**src/rtl/instr_fetch_queue_if.sv**
```systemverilog
// Instruction-fetch bus bundle: memory read port (req/gnt/rvalid) and the
// decode-side valid/ready queue head. master = fetch queue, slave = memory/decode side.
interface instr_fetch_queue_if #(
   parameter int XLEN = 32,
   parameter int ILEN = 32
);
   logic            mem_req;
   logic [XLEN-1:0] mem_addr;
   logic            mem_gnt;
   logic            mem_rvalid;
   logic [ILEN-1:0] mem_rdata;
   logic            out_valid;
   logic [ILEN-1:0] out_instr;
   logic [XLEN-1:0] out_pc;
   logic            out_ready;

   modport master (
      output mem_req, mem_addr,
      input  mem_gnt, mem_rvalid, mem_rdata,
      output out_valid, out_instr, out_pc,
      input  out_ready
   );

   modport slave (
      input  mem_req, mem_addr,
      output mem_gnt, mem_rvalid, mem_rdata,
      input  out_valid, out_instr, out_pc,
      output out_ready
   );
endinterface

```
**src/rtl/instr_fetch_queue.sv**
```systemverilog
// Fetch front end: sequential PC generation, credit-limited instruction reads,
// and a DEPTH-entry {instr, pc} FIFO toward decode with branch-redirect flush.
module instr_fetch_queue #(
   parameter int              XLEN     = 32,
   parameter int              ILEN     = 32,
   parameter int              DEPTH    = 4,
   parameter logic [XLEN-1:0] RESET_PC = '0
) (
   input  logic                       clk,
   input  logic                       rst,
   input  logic                       halt,
   input  logic                       redirect_en,
   input  logic [XLEN-1:0]            redirect_pc,
   instr_fetch_queue_if.master        bus,
   output logic [$clog2(DEPTH+1)-1:0] occupancy
);
   localparam int CW = $clog2(DEPTH+1);
   localparam int PW = $clog2(DEPTH);

   typedef enum logic [1:0] {IDLE, REQ, HOLD} state_t;

   state_t          state, state_next;
   logic            req;
   logic [XLEN-1:0] addr_q, pc_tag, target;
   logic [CW-1:0]   count, outstanding, drop_cnt;
   logic [CW-1:0]   outstanding_next, held_next, count_next;
   logic [PW-1:0]   rd_ptr, wr_ptr, rd_ptr_next;
   logic [ILEN-1:0] data_mem [DEPTH];
   logic [XLEN-1:0] pc_mem   [DEPTH];
   logic [ILEN-1:0] out_instr_q, head_instr;
   logic [XLEN-1:0] out_pc_q, head_pc;
   logic            fire_gnt, drop, push, pop, credit;

   assign target   = redirect_pc & ~XLEN'(3);
   assign req      = (state == REQ);
   assign fire_gnt = req & bus.mem_gnt;
   assign drop     = bus.mem_rvalid && (drop_cnt != '0);
   assign push     = bus.mem_rvalid && (drop_cnt == '0) && !redirect_en;
   assign pop      = (count != '0) && bus.out_ready && !redirect_en;

   assign outstanding_next = outstanding + CW'(fire_gnt) - CW'(bus.mem_rvalid);
   // Entries held next cycle ignoring this cycle's pop: a pop frees credit one cycle late.
   assign held_next   = redirect_en ? '0 : count + CW'(push);
   assign count_next  = held_next - CW'(pop);
   assign credit      = ({1'b0, held_next} + {1'b0, outstanding_next}) < (CW+1)'(DEPTH);
   assign rd_ptr_next = rd_ptr + PW'(pop);

   // NOTE: every always_comb output gets a default first so no path can infer a latch.
   always_comb begin
      state_next = HOLD;
      if (!halt && credit) state_next = REQ;
   end

   // Next head: the incoming word when the queue would otherwise drain empty.
   always_comb begin
      head_instr = out_instr_q;
      head_pc    = out_pc_q;
      if (count_next != '0) begin
         if (count == CW'(pop)) begin
            head_instr = bus.mem_rdata;
            head_pc    = pc_tag;
         end else begin
            head_instr = data_mem[rd_ptr_next];
            head_pc    = pc_mem[rd_ptr_next];
         end
      end
   end

   // NOTE: registers use non-blocking assignments so every flop samples pre-edge values.
   always_ff @(posedge clk) begin
      if (rst) begin
         state       <= IDLE;
         addr_q      <= RESET_PC;
         pc_tag      <= RESET_PC;
         count       <= '0;
         outstanding <= '0;
         drop_cnt    <= '0;
         rd_ptr      <= '0;
         wr_ptr      <= '0;
         out_instr_q <= '0;
         out_pc_q    <= '0;
      end else begin
         state       <= state_next;
         outstanding <= outstanding_next;
         count       <= count_next;
         rd_ptr      <= rd_ptr_next;
         out_instr_q <= head_instr;
         out_pc_q    <= head_pc;
         if (redirect_en) begin
            addr_q   <= target;
            pc_tag   <= target;
            drop_cnt <= outstanding_next;
            wr_ptr   <= rd_ptr_next;
         end else begin
            if (fire_gnt) addr_q <= addr_q + XLEN'(4);
            if (push) begin
               pc_tag <= pc_tag + XLEN'(4);
               wr_ptr <= wr_ptr + PW'(1);
            end
            if (drop) drop_cnt <= drop_cnt - CW'(1);
         end
      end
   end

   // NOTE: storage has no reset; count and pointers alone decide which entries are live.
   always_ff @(posedge clk) begin
      if (push) begin
         data_mem[wr_ptr] <= bus.mem_rdata;
         pc_mem[wr_ptr]   <= pc_tag;
      end
   end

   always_ff @(posedge clk) begin
      if (!rst && push && !pop) assert (count != CW'(DEPTH));
   end

   assign bus.mem_req   = req;
   assign bus.mem_addr  = addr_q;
   assign bus.out_valid = (count != '0);
   assign bus.out_instr = out_instr_q;
   assign bus.out_pc    = out_pc_q;
   assign occupancy     = count;
endmodule
```
**src/flat_wrapper.sv**
```systemverilog
// flat-port wrapper written by rule: the top's interface ports become plain ports
module instr_fetch_queue_flat 
#(
   parameter int              XLEN     = 32,
   parameter int              ILEN     = 32,
   parameter int              DEPTH    = 4,
   parameter logic [XLEN-1:0] RESET_PC = '0
)
  (clk, rst, halt, redirect_en, redirect_pc, occupancy, bus_mem_req, bus_mem_addr, bus_mem_gnt, bus_mem_rvalid, bus_mem_rdata, bus_out_valid, bus_out_instr, bus_out_pc, bus_out_ready);
  instr_fetch_queue_if #(.XLEN(XLEN), .ILEN(ILEN)) bus_i ();
  input  logic clk;
  input  logic rst;
  input  logic halt;
  input  logic redirect_en;
  input  logic [XLEN-1:0] redirect_pc;
  output logic [$clog2(DEPTH+1)-1:0] occupancy;
  output wire logic [$bits(bus_i.mem_req)-1:0] bus_mem_req;
  output wire logic [$bits(bus_i.mem_addr)-1:0] bus_mem_addr;
  input wire logic [$bits(bus_i.mem_gnt)-1:0] bus_mem_gnt;
  input wire logic [$bits(bus_i.mem_rvalid)-1:0] bus_mem_rvalid;
  input wire logic [$bits(bus_i.mem_rdata)-1:0] bus_mem_rdata;
  output wire logic [$bits(bus_i.out_valid)-1:0] bus_out_valid;
  output wire logic [$bits(bus_i.out_instr)-1:0] bus_out_instr;
  output wire logic [$bits(bus_i.out_pc)-1:0] bus_out_pc;
  input wire logic [$bits(bus_i.out_ready)-1:0] bus_out_ready;
  assign bus_mem_req = bus_i.mem_req;
  assign bus_mem_addr = bus_i.mem_addr;
  assign bus_i.mem_gnt = bus_mem_gnt;
  assign bus_i.mem_rvalid = bus_mem_rvalid;
  assign bus_i.mem_rdata = bus_mem_rdata;
  assign bus_out_valid = bus_i.out_valid;
  assign bus_out_instr = bus_i.out_instr;
  assign bus_out_pc = bus_i.out_pc;
  assign bus_i.out_ready = bus_out_ready;
  instr_fetch_queue #(.XLEN(XLEN), .ILEN(ILEN), .DEPTH(DEPTH), .RESET_PC(RESET_PC)) u_core (.clk(clk), .rst(rst), .halt(halt), .redirect_en(redirect_en), .redirect_pc(redirect_pc), .bus(bus_i), .occupancy(occupancy));
endmodule
```
**config.mk**
```make
export PLATFORM = asap7
export DESIGN_NAME = instr_fetch_queue_flat
export DESIGN_NICKNAME = d
export VERILOG_FILES = /design/src/rtl/instr_fetch_queue_if.sv /design/src/rtl/instr_fetch_queue.sv /design/src/flat_wrapper.sv
export SDC_FILE = /design/constraint.sdc
export NUM_CORES = 1
export LEC_CHECK = 0
export BUFFER_PORTS_ARGS = -buffer_cell BUFx2_ASAP7_75t_R
export CAP_MARGIN = 20
export CORE_UTILIZATION = 40
export CORNER = TC
export CTS_CLUSTER_DIAMETER = 30
export DETAILED_ROUTE_END_ITERATION = 7
export GPL_ROUTABILITY_DRIVEN = 0
export GPL_TIMING_DRIVEN = 1
export SLEW_MARGIN = 15
export SYNTH_ARGS = -nofsm -noshare
export SYNTH_HDL_FRONTEND = slang
export SYNTH_SLANG_ARGS = --single-unit
```
**constraint.sdc**
```tcl
# times in ps, capacitances in fF
create_clock -name clk -period 430 [get_ports clk]
set_input_delay 21.5 -clock clk [delete_from_list [all_inputs] [get_ports clk]]
set_output_delay 21.5 -clock clk [all_outputs]
set_load 1 [all_outputs]
```
# == Yosys cells after proc, flatten, opt, wreduce, memory -nomap -nowiden ==
# Memories as Yosys holds them, arrays and structs flattened.
# Cells that the tools add are included.
# classes
n_eq_ne,2
addsub,10
reduce_logical,16
muxes,14
n_lt_le_gt_ge,1
bitwise,1
# op_table
op,count
32-bit two-way mux,6
"32-bit by 3-bit adder with 32-bit output, second input constant",2
3-bit two-way mux,3
3-bit nonzero test,3
3-bit by 1-bit adder with 3-bit output,2
1-bit logical AND,6
2-bit two-way mux,3
2-bit nonzero test,3
3-bit by 1-bit subtractor with 3-bit output,2
3-bit by 3-bit adder with 4-bit output,1
"4-bit by 3-bit < comparator with 1-bit output, second input constant",1
3-bit by 1-bit == test with 1-bit output,1
3-bit zero test,1
"3-bit by 1-bit subtractor with 3-bit output, second input constant",1
2-bit by 1-bit adder with 2-bit output,1
"2-bit by 1-bit adder with 2-bit output, second input constant",1
"2-bit by 1-bit == test with 1-bit output, second input constant",1
1-bit zero test,2
1-bit two-way mux,2
2-bit OR reduction,1
1-bit bitwise AND,1
# totals
inputBits,71
word_cells,58
out_inout_bits,101
reg_bits,143
ram_bits,256
memories,2
# memory_table
memory,depth,width,rd,rd_clocked_by_memory_dff,wr,line,text
u_core.data_mem,4,32,1,0,1,instr_fetch_queue.sv:28,logic [ILEN-1:0] data_mem [DEPTH];
u_core.pc_mem,4,32,1,0,1,instr_fetch_queue.sv:29,logic [XLEN-1:0] pc_mem [DEPTH];

# == Logic depth before layout (Yosys ltp) ==
# Gate-level depths: netlist of the first run.
# logic_depth
depth_word,9
ltp_mapped,10

# == Worst setup path before layout of the first run ==
# Ideal clock, no wire load.
# synth_timing
kind,register -> register
start,register u_core.state[0]
end,register u_core.state[0]
synth_period_minus_slack_ps,347.1
setup_slack_ps,82.9
t_required_ps,412.7
n_path_buf,1
stages_incl_launch_ff,10
t_arrival_ps,329.8
path_cell_list,DFFHQNx1 -> INVx1 -> AND3x1 -> BUFx2 -> AND2x2 -> FAx1 -> AND2x2 -> OR3x1 -> AND4x1 -> AND2x2
# synth_between
elab_chain_len,8
# synth_lines
item,line,text
from (decl),instr_fetch_queue.sv:22,"state_t state, state_next;"
from (signal assigned),instr_fetch_queue.sv:83,state <= state_next;
2-bit by 1-bit == test with 1-bit output,instr_fetch_queue.sv:35,assign req = (state == REQ);
1-bit bitwise AND,instr_fetch_queue.sv:36,assign fire_gnt = req & bus.mem_gnt;
3-bit by 1-bit adder with 3-bit output,instr_fetch_queue.sv:41,assign outstanding_next = outstanding + CW'(fire_gnt) - CW'(bus.mem_rvalid);
3-bit by 1-bit subtractor with 3-bit output,instr_fetch_queue.sv:41,
3-bit by 3-bit adder with 4-bit output,instr_fetch_queue.sv:45,"assign credit = ({1'b0, held_next} + {1'b0, outstanding_next}) < (CW+1)'(DEPTH);"
4-bit by 3-bit < comparator with 1-bit output,instr_fetch_queue.sv:45,
1-bit logical AND,instr_fetch_queue.sv:51,if (!halt && credit) state_next = REQ;
2-bit two-way mux,instr_fetch_queue.sv:51,
# No other way between the ends.
# A chain may end at the register's enable or synchronous reset.

# == Worst setup path after layout of the first run ==
# layout_timing
start,register u_core.count[1] (netlist: u_core.occupancy[1])
end,register u_core.out_pc_q[10] (netlist: u_core.bus.out_pc[10])
# layout_between
elab_chain_len,6
elab_cells_between_ends,11
classes_between,add/sub: 3; eq/ne: 1; mux: 2; reduce/logical: 4; memory: 1
# layout_lines
item,line,text
from (decl),instr_fetch_queue.sv:25,"logic [CW-1:0] count, outstanding, drop_cnt;"
from (signal assigned),instr_fetch_queue.sv:85,count <= count_next;
branches (longest 6 deep; another with 3-bit by 1-bit adder with 3-bit output),n/a,
to (signal assigned),instr_fetch_queue.sv:88,out_pc_q <= head_pc;
to (decl),instr_fetch_queue.sv:31,"logic [XLEN-1:0] out_pc_q, head_pc;"
# Parallel ways; which one is timed is not known.

==> metrics.txt, run 1 <==
# TYPE chip_impl_metric gauge
chip_impl_info{name="status",value="complete, no violations"} 1
chip_impl_metric{name="simple_gate_area_share_of_the_yosys_netlist",unit="%"} 22.1
chip_impl_metric{name="port_buffers",unit=""} 165
chip_impl_metric{name="numCtsBuffers",unit=""} 22
chip_impl_metric{name="cellLeakagePower",unit="nW"} 291
chip_impl_metric{name="n_fill_cell",unit=""} 3421
chip_impl_metric{name="power_density",unit="nW/um^2"} 11200
chip_impl_metric{name="post-route-drc-count",unit=""} 0
chip_impl_info{name="worst-setup-path-type",value="reg -> reg"} 1
chip_impl_metric{name="worst_slew_margin_rel",unit="%"} 35.6
chip_impl_metric{name="finalSetupViolations",unit=""} 0
chip_impl_metric{name="regToRegSetupSlack",unit="ps"} 42
chip_impl_metric{name="post_synth_inst_count",unit=""} 2102
chip_impl_info{name="cp_slowest_cell",value="OR4x2_ASAP7_75t_R"} 1
chip_impl_metric{name="netlist_area",unit="um^2"} 280
chip_impl_metric{name="ys_types",unit=""} 40
chip_impl_metric{name="post_route_cells_drive_above_1_share",unit="%"} 37.3
chip_impl_metric{name="cts.clk_slew.worst_paths",unit="ps"} 19
chip_impl_info{name="regToRegEndpoint",value="u_core.bus.out_pc[10]"} 1
chip_impl_metric{name="core_region_area",unit="um^2"} 692
chip_impl_metric{name="whs",unit="ps"} 3.23
chip_impl_metric{name="synth.yosys.seq_area_share",unit="%"} 40.1
chip_impl_metric{name="groute.usage.overall",unit="%"} 9.94
chip_impl_metric{name="grt_max_degree",unit=""} 91
chip_impl_metric{name="grt_first_pass_wirelength",unit="um"} 10300
chip_impl_info{name="crit_path_start",value="u_core.occupancy[1]"} 1
chip_impl_metric{name="worstRegToRegCells",unit=""} 7
chip_impl_info{name="most-common-layout-cells",value="398 x BUFx2_ASAP7_75t_R, 384 x DFFHQNx1_ASAP7_75t_R, 234 x NOR2x1_ASAP7_75t_R"} 1
chip_impl_info{name="setup.worst_path.start_class",value="flip-flop"} 1
chip_impl_metric{name="initial_utilization",unit="%"} 40.5
chip_impl_metric{name="vdd_ir_drop_max",unit="uV"} 4020
chip_impl_metric{name="timing_worst_slew_pin_value",unit="ps"} 206
chip_impl_metric{name="drt_first_pass_iters",unit=""} 6
chip_impl_metric{name="max_cap_violations",unit=""} 0
chip_impl_info{name="cts_tree",value="built"} 1
chip_impl_metric{name="timing.fmax",unit="MHz"} 2570
chip_impl_metric{name="design.die.area",unit="um^2"} 810
chip_impl_metric{name="ys_seq_elements",unit=""} 385
chip_impl_metric{name="drt-wirelength-per-cell",unit="um"} 2.58
chip_impl_metric{name="dpl-instance-area",unit="um^2"} 292
chip_impl_metric{name="path_max_fanout",unit=""} 21
chip_impl_metric{name="post-route-cell-area",unit="um^2"} 318
chip_impl_info{name="synth_comb_area_leader",value="compound AO/OA/AOI/OAI gates"} 1
chip_impl_metric{name="place.detailed.hpwl",unit="um"} 4040
chip_impl_metric{name="final_nets",unit=""} 2469
chip_impl_metric{name="final.setup_skew",unit="ps"} 10.3
chip_impl_metric{name="num_rows",unit=""} 97
chip_impl_metric{name="worst_path_largest_cell_delay",unit="ps"} 83
chip_impl_metric{name="worstSkewPairLatency",unit="ps"} 95
chip_impl_metric{name="layout_min_cycle_time",unit="ps"} 388
chip_impl_info{name="timing.critical_path.to",value="u_core.bus.out_pc[10]"} 1
chip_impl_metric{name="postSynth.asyncResetShare",unit="%"} 0
chip_impl_info{name="grt_setup_unrepaired",value="false"} 1
chip_impl_metric{name="timing.final.hold_violations",unit=""} 0
chip_impl_metric{name="n_antenna_cell",unit=""} 0
chip_impl_info{name="worstReg2RegStart",value="u_core.occupancy[1]"} 1
chip_impl_metric{name="synth-warning-count",unit=""} 1
chip_impl_metric{name="clockBufferDepth",unit=""} 3
chip_impl_metric{name="die_w",unit="um"} 28.5
chip_impl_info{name="postSynth.topFlopCell",value="DFFHQNx1_ASAP7_75t_R"} 1
chip_impl_metric{name="fin_setup_tns",unit="ps"} 0
chip_impl_metric{name="number_of_global_route_vias_before_repair",unit=""} 18600
chip_impl_metric{name="io_pins",unit=""} 172
chip_impl_metric{name="route.antenna.remaining_nets",unit=""} 0
chip_impl_metric{name="layout-area-overhead-vs-synth",unit="%"} 13.7
chip_impl_info{name="timing.critical_path.cells",value="AND3x4, OR4x2, NAND2x2, BUFx3, OA22x2, OAI21x1, AO221x1"} 1
chip_impl_metric{name="detail_route.vias_per_cell",unit=""} 7.81
chip_impl_info{name="type_of_the_most_critical_hold_path",value="in -> reg"} 1
chip_impl_metric{name="chipHeight",unit="um"} 28.5
chip_impl_metric{name="vias",unit=""} 20700
chip_impl_metric{name="fin_crit_sh",unit="%"} 90.3
chip_impl_metric{name="htreeDepth",unit=""} 1
chip_impl_info{name="layout_commonest_cell",value="BUFx2_ASAP7_75t_R"} 1
chip_impl_metric{name="worstPathRequired",unit="ps"} 512
chip_impl_metric{name="worstPathArrival",unit="ps"} 471
chip_impl_metric{name="timing_max_transition_violations_final",unit=""} 0
chip_impl_metric{name="wirelength",unit="um"} 6870
chip_impl_info{name="critical_path.endpoint_type",value="flip-flop"} 1
chip_impl_metric{name="synth_compound_area_share",unit="%"} 27.6
chip_impl_metric{name="synthAdderAreaFrac",unit="%"} 0.0729
chip_impl_info{name="cts-root-buf",value="BUFx8_ASAP7_75t_R"} 1
chip_impl_metric{name="drt_iter0_markers",unit=""} 542
chip_impl_metric{name="global_route.overflow_total",unit=""} 0
chip_impl_metric{name="synthesis.area_per_instance",unit="um^2"} 0.133
chip_impl_metric{name="synth-xor-area-share",unit="%"} 2.65
chip_impl_metric{name="clock_net_sink_count",unit=""} 385
## logic make-up (layout without fill, tap and decap cells)
group | count (synthesis) | count (layout)
AO/OA/AOI/OAI | 634 | 634
buffers and inverters | 352 | 660
adder cells (fa/ha/maj) | 1 | 1
other | 1 | 4
AND/OR/NAND/NOR | 683 | 683
XOR/XNOR | 46 | 46
flip-flops | 385 | 385
## power by group
part	leakage, nW	internal [mW]	switching (mW)	total, mW
Combinational	191	0.578	0.401	0.978
Clock	14.9	0.460	0.384	0.844
Sequential	85.7	1.50	0.237	1.74
## area by class of cell
cell class	count	area [um^2]	share of cell area (%)
Clock buffer	37	9.46	2.97
Timing Repair Buffer	445	34.6	10.9
Multi-Input combinational cell	1364	147	46.1
Clock inverter	3	0.262	0.0824
Tie cell	4	0.175	0.0549
Tap cell	243	7.09	2.23
Sequential cell	385	112	35.3
Inverter	175	7.71	2.42
## critical path, delay by kind of cell (launching register included)
| family | cells | cell delay [ps] |
|---|---|---|
| AO/OA/AOI/OAI | 3 | 80 |
| buffers and inverters | 1 | 54 |
| AND/OR/NAND/NOR | 3 | 162 |
| flip-flops | 1 | 69 |
## repair_timing
action | 4_1_cts | 5_1_grt
endpoints found under the setup margin | 0 | 0
setup buffers | 0 | 0
gates resized for setup | 0 | 0
hold endpoints to repair | 231 | 1
hold buffers | 233 | 1
## flip-flops by register name (all words and copies together) (netlist names)
register and count:
u_core.wr_ptr 2, u_core.pc_tag 30, u_core.bus.out_pc 30, u_core.bus.out_instr 32
u_core.pc_mem 120, u_core.rd_ptr 2, u_core.drop_cnt 3, u_core.data_mem 128
u_core.outstanding 3, u_core.state 2, u_core.occupancy 3, u_core.bus.mem_addr 30
## cells in the mapped netlist, drive strengths merged (7+ instances only)
| master | instances | area share (%) |
|---|---|---|
| OR3 | 45 | 1.4 |
| NAND2 | 160 | 5.0 |
| OA22 | 29 | 1.5 |
| AOI21 | 11 | 0.46 |
| OA21 | 196 | 7.1 |
| AO221 | 65 | 3.4 |
| OR4 | 36 | 1.3 |
| NOR2 | 234 | 7.3 |
| AND3 | 54 | 1.7 |
| AND4 | 64 | 2.3 |
| AO32 | 11 | 0.46 |
| DFFHQN | 385 | 40 |
| OAI21 | 47 | 2.0 |
| OA222 | 29 | 1.8 |
| INV | 175 | 2.7 |
| AO211 | 30 | 2.5 |
| OA211 | 7 | 0.29 |
| OAI22 | 63 | 3.3 |
| OR2 | 14 | 0.44 |
| OR5 | 14 | 0.58 |
| XNOR2 | 46 | 2.7 |
| AND2 | 59 | 1.8 |
| BUF | 177 | 4.7 |
| AO21 | 139 | 4.3 |
## stage by stage
step / setup WS, ps / total power, mW / cells / utilization, %
4_1_cts: 42.6 / 3.56 / 2655 / 46.0
3_3_place_gp: 58.0 / 2.67 / 2382 / 42.2
5_1_grt: 32.8 / 3.65 / 2656 / 46.0
3_5_place_dp: 55.4 / 2.68 / 2382 / 42.2
6_report: 41.6 / 3.56 / 2656 / 46.0
2_1_floorplan: 82.9 / 2.55 / 2105 / -
## worst min path at each step
stage                            from  depth (start not counted)                       to
floorplan              redirect_pc[7]                          2   u_core.bus.mem_addr[7]
global placement       redirect_pc[7]                          3   u_core.bus.mem_addr[7]
detailed placement     redirect_pc[7]                          3   u_core.bus.mem_addr[7]
CTS                 bus_mem_rdata[11]                          5   u_core.data_mem[2][11]
global route              bus_mem_gnt                          4  u_core.bus.mem_addr[21]
finish                    bus_mem_gnt                          4  u_core.bus.mem_addr[21]
## routing by layer
layer  vias up  track usage [%]  wire, um  share of wire (%)
M1        7897                -         -                  -
M6           0                0         0                  0
M3        1214             19.7      3200                 47
M5           0             1.23       116                1.7
M4         124             1.90       602                8.8
M7           -                0         0                  0
M2       11500             25.5      2940                 43
Power figures use the tool's default switching activity.
==> inputs of run 2 (changes only) <==
--- a/config.mk
+++ b/config.mk
@@ -9,6 +9,7 @@
 export CAP_MARGIN = 20
 export CORE_UTILIZATION = 40
 export CORNER = TC
+export CTS_BUF_LIST = BUFx2_ASAP7_75t_R BUFx4_ASAP7_75t_R BUFx8_ASAP7_75t_R
 export CTS_CLUSTER_DIAMETER = 30
 export DETAILED_ROUTE_END_ITERATION = 7
 export GPL_ROUTABILITY_DRIVEN = 0
==> run 2 against run 1 <==
Against the previous run: via count rose by 0.59%; die area stayed put; worst hold slack better by 3.0 ps; design area about the same.
==> metrics.txt, run 2 (synthesis gave the netlist of run 1 again) <==
# TYPE chip_impl_metric gauge
chip_impl_info{name="grt_setup_unrepaired",value="false"} 1
chip_impl_info{name="worstReg2RegStart",value="u_core.occupancy[1]"} 1
chip_impl_metric{name="timing.final.hold_violations",unit=""} 0
chip_impl_metric{name="power_density",unit="nW/um^2"} 11300
chip_impl_metric{name="die_w",unit="um"} 28.5
chip_impl_info{name="critical_path.endpoint_type",value="flip-flop"} 1
chip_impl_metric{name="layout-area-overhead-vs-synth",unit="%"} 13.7
chip_impl_metric{name="port_buffers",unit=""} 165
chip_impl_metric{name="grt_first_pass_wirelength",unit="um"} 10400
chip_impl_metric{name="wirelength_m2",unit="um"} 2900
chip_impl_info{name="cts-root-buf",value="BUFx8_ASAP7_75t_R"} 1
chip_impl_metric{name="clock_net_sink_count",unit=""} 385
chip_impl_metric{name="numCtsBuffers",unit=""} 47
chip_impl_metric{name="timing.fmax",unit="MHz"} 2580
chip_impl_metric{name="global_route.overflow_total",unit=""} 0
chip_impl_info{name="worst-setup-path-type",value="reg -> reg"} 1
chip_impl_metric{name="grt_max_degree",unit=""} 91
chip_impl_metric{name="core_region_area",unit="um^2"} 692
chip_impl_metric{name="initial_utilization",unit="%"} 40.5
chip_impl_metric{name="number_of_global_route_vias_before_repair",unit=""} 18900
chip_impl_metric{name="cellLeakagePower",unit="nW"} 289
chip_impl_info{name="timing.critical_path.to",value="u_core.bus.out_pc[10]"} 1
chip_impl_metric{name="vdd_ir_drop_max",unit="uV"} 3670
chip_impl_info{name="type_of_the_most_critical_hold_path",value="in -> reg"} 1
chip_impl_metric{name="wirelength",unit="um"} 6890
chip_impl_info{name="setup.worst_path.start_class",value="flip-flop"} 1
chip_impl_info{name="top_signal_layer_used",value="M5"} 1
chip_impl_metric{name="wp_depth",unit=""} 7
chip_impl_metric{name="layout_min_cycle_time",unit="ps"} 388
chip_impl_metric{name="flip_flop_count_of_the_largest_register_after_layout",unit=""} 128
chip_impl_info{name="layout_commonest_cell",value="BUFx2_ASAP7_75t_R"} 1
chip_impl_metric{name="num_rows",unit=""} 97
chip_impl_metric{name="groute.usage.overall",unit="%"} 10.1
chip_impl_metric{name="cts.clk_slew.worst_paths",unit="ps"} 15
chip_impl_metric{name="post-route-drc-count",unit=""} 0
chip_impl_metric{name="final_nets",unit=""} 2471
chip_impl_info{name="regMostFlops",value="u_core.data_mem"} 1
chip_impl_metric{name="chipHeight",unit="um"} 28.5
chip_impl_metric{name="design.die.area",unit="um^2"} 810
chip_impl_metric{name="drt-wirelength-per-cell",unit="um"} 2.58
chip_impl_metric{name="fin_crit_sh",unit="%"} 90.1
chip_impl_metric{name="detail_route.vias_per_cell",unit=""} 7.82
chip_impl_metric{name="post-route-util",unit="%"} 46.1
chip_impl_info{name="cp_slowest_cell",value="OR4x2_ASAP7_75t_R"} 1
chip_impl_metric{name="post_route_cells_drive_above_1_share",unit="%"} 37.7
chip_impl_metric{name="timing_worst_slew_pin_value",unit="ps"} 231
chip_impl_info{name="cts_tree",value="built"} 1
chip_impl_metric{name="worst_path_largest_cell_delay",unit="ps"} 83
chip_impl_metric{name="timing_max_transition_violations_final",unit=""} 0
chip_impl_metric{name="whs",unit="ps"} 6.19
chip_impl_info{name="regToRegEndpoint",value="u_core.bus.out_pc[10]"} 1
chip_impl_metric{name="max_cap_violations",unit=""} 0
chip_impl_metric{name="fin_setup_tns",unit="ps"} 0
chip_impl_metric{name="cell_depth_of_the_worst_hold_path",unit=""} 4
chip_impl_metric{name="drt_iter0_markers",unit=""} 615
chip_impl_metric{name="critical_path_buf_inv_count",unit=""} 1
chip_impl_metric{name="m3RoutedLength",unit="um"} 3200
chip_impl_info{name="path_delay_family",value="simple AND/OR/NAND/NOR gates"} 1
chip_impl_metric{name="drt_first_pass_iters",unit=""} 4
chip_impl_metric{name="worstRegToRegCells",unit=""} 7
chip_impl_metric{name="worstPathArrival",unit="ps"} 465
chip_impl_metric{name="n_antenna_cell",unit=""} 0
chip_impl_metric{name="worstSkewPairLatency",unit="ps"} 88
chip_impl_metric{name="regToRegSetupSlack",unit="ps"} 42
chip_impl_metric{name="io_pins",unit=""} 172
chip_impl_metric{name="vias",unit=""} 20900
chip_impl_metric{name="finalSetupViolations",unit=""} 0
chip_impl_info{name="status",value="complete, no violations"} 1
chip_impl_metric{name="place.detailed.hpwl",unit="um"} 4040
chip_impl_metric{name="final.setup_skew",unit="ps"} 6.44
chip_impl_metric{name="path_max_fanout",unit=""} 21
chip_impl_metric{name="clockBufferDepth",unit=""} 3
chip_impl_metric{name="htreeDepth",unit=""} 2
chip_impl_info{name="timing.critical_path.cells",value="AND3x4, OR4x2, NAND2x2, BUFx3, OA22x2, OAI21x1, AO221x1"} 1
chip_impl_metric{name="route.antenna.remaining_nets",unit=""} 0
chip_impl_metric{name="m4_wirelength",unit="um"} 645
chip_impl_metric{name="design_power_total",unit="mW"} 3.59
chip_impl_info{name="most-common-layout-cells",value="387 x BUFx2_ASAP7_75t_R, 384 x DFFHQNx1_ASAP7_75t_R, 234 x NOR2x1_ASAP7_75t_R"} 1
chip_impl_metric{name="worstPathRequired",unit="ps"} 508
chip_impl_metric{name="worst_slew_margin_rel",unit="%"} 27.7
chip_impl_metric{name="resized_after_cts",unit=""} 0
chip_impl_info{name="crit_path_start",value="u_core.occupancy[1]"} 1
run 2: cell count changes in the layout (fill, tap and decap cells not counted), sizes merged:
| cell | change |
|---|---|
| INV | +2 |
| BUF | +11 |
run 2: timing repair:
item                                   4_1_cts  5_1_grt
hold buffers                               211        0
endpoints found under the hold margin      227        0
setup buffers                                0        0
run 2: worst min path at each step:
stage / to / startpoint / slack [ps]
after floorplan: u_core.bus.mem_addr[7] / redirect_pc[7] / 29
after global placement: u_core.bus.mem_addr[7] / redirect_pc[7] / 51
after detailed placement: u_core.bus.mem_addr[7] / redirect_pc[7] / 51
after CTS: u_core.pc_tag[28] / redirect_pc[28] / 0.8
after global routing: u_core.bus.out_instr[19] / bus_mem_rdata[19] / 1
final: u_core.bus.out_instr[19] / bus_mem_rdata[19] / 6
run 2: metrics by stage:
step	worst slack [ps]	cells	instance area, um^2
2_1_floorplan	82.9	2105	280
3_3_place_gp	58.0	2382	292
3_5_place_dp	55.4	2382	292
4_1_cts	48.8	2669	319
5_1_grt	36.0	2669	319
6_report	42.5	2669	319
run 2: cell type report:
class,count,area [um^2]
repair buffers,422,32.9
tie cells,4,0.175
clock inverters,5,0.365
fillers,3437,373
multi-input cells,1364,147
well taps,243,7.09
clock buffers,71,11.1
inverters,175,7.71
flip-flops and latches,385,112
run 2: metal layers:
| layer | vias up | GRT usage [%] |
|---|---|---|
| M1 | 7912 | - |
| M2 | 11500 | 25.4 |
| M3 | 1269 | 19.6 |
| M4 | 157 | 2.49 |
| M5 | 0 | 1.58 |
| M6 | 0 | 0 |
| M7 | - | 0 |
run 2: worst min-delay path, stage by stage:
cell,delay [ps]
BUFx2_ASAP7_75t_R,16
BUFx2_ASAP7_75t_R,19
OA211x2_ASAP7_75t_R,30
AO32x1_ASAP7_75t_R,19
run 2: power breakdown:
part           internal, mW  switching (mW)
sequential             1.51           0.237
clock                 0.488           0.381
combinational         0.579           0.401
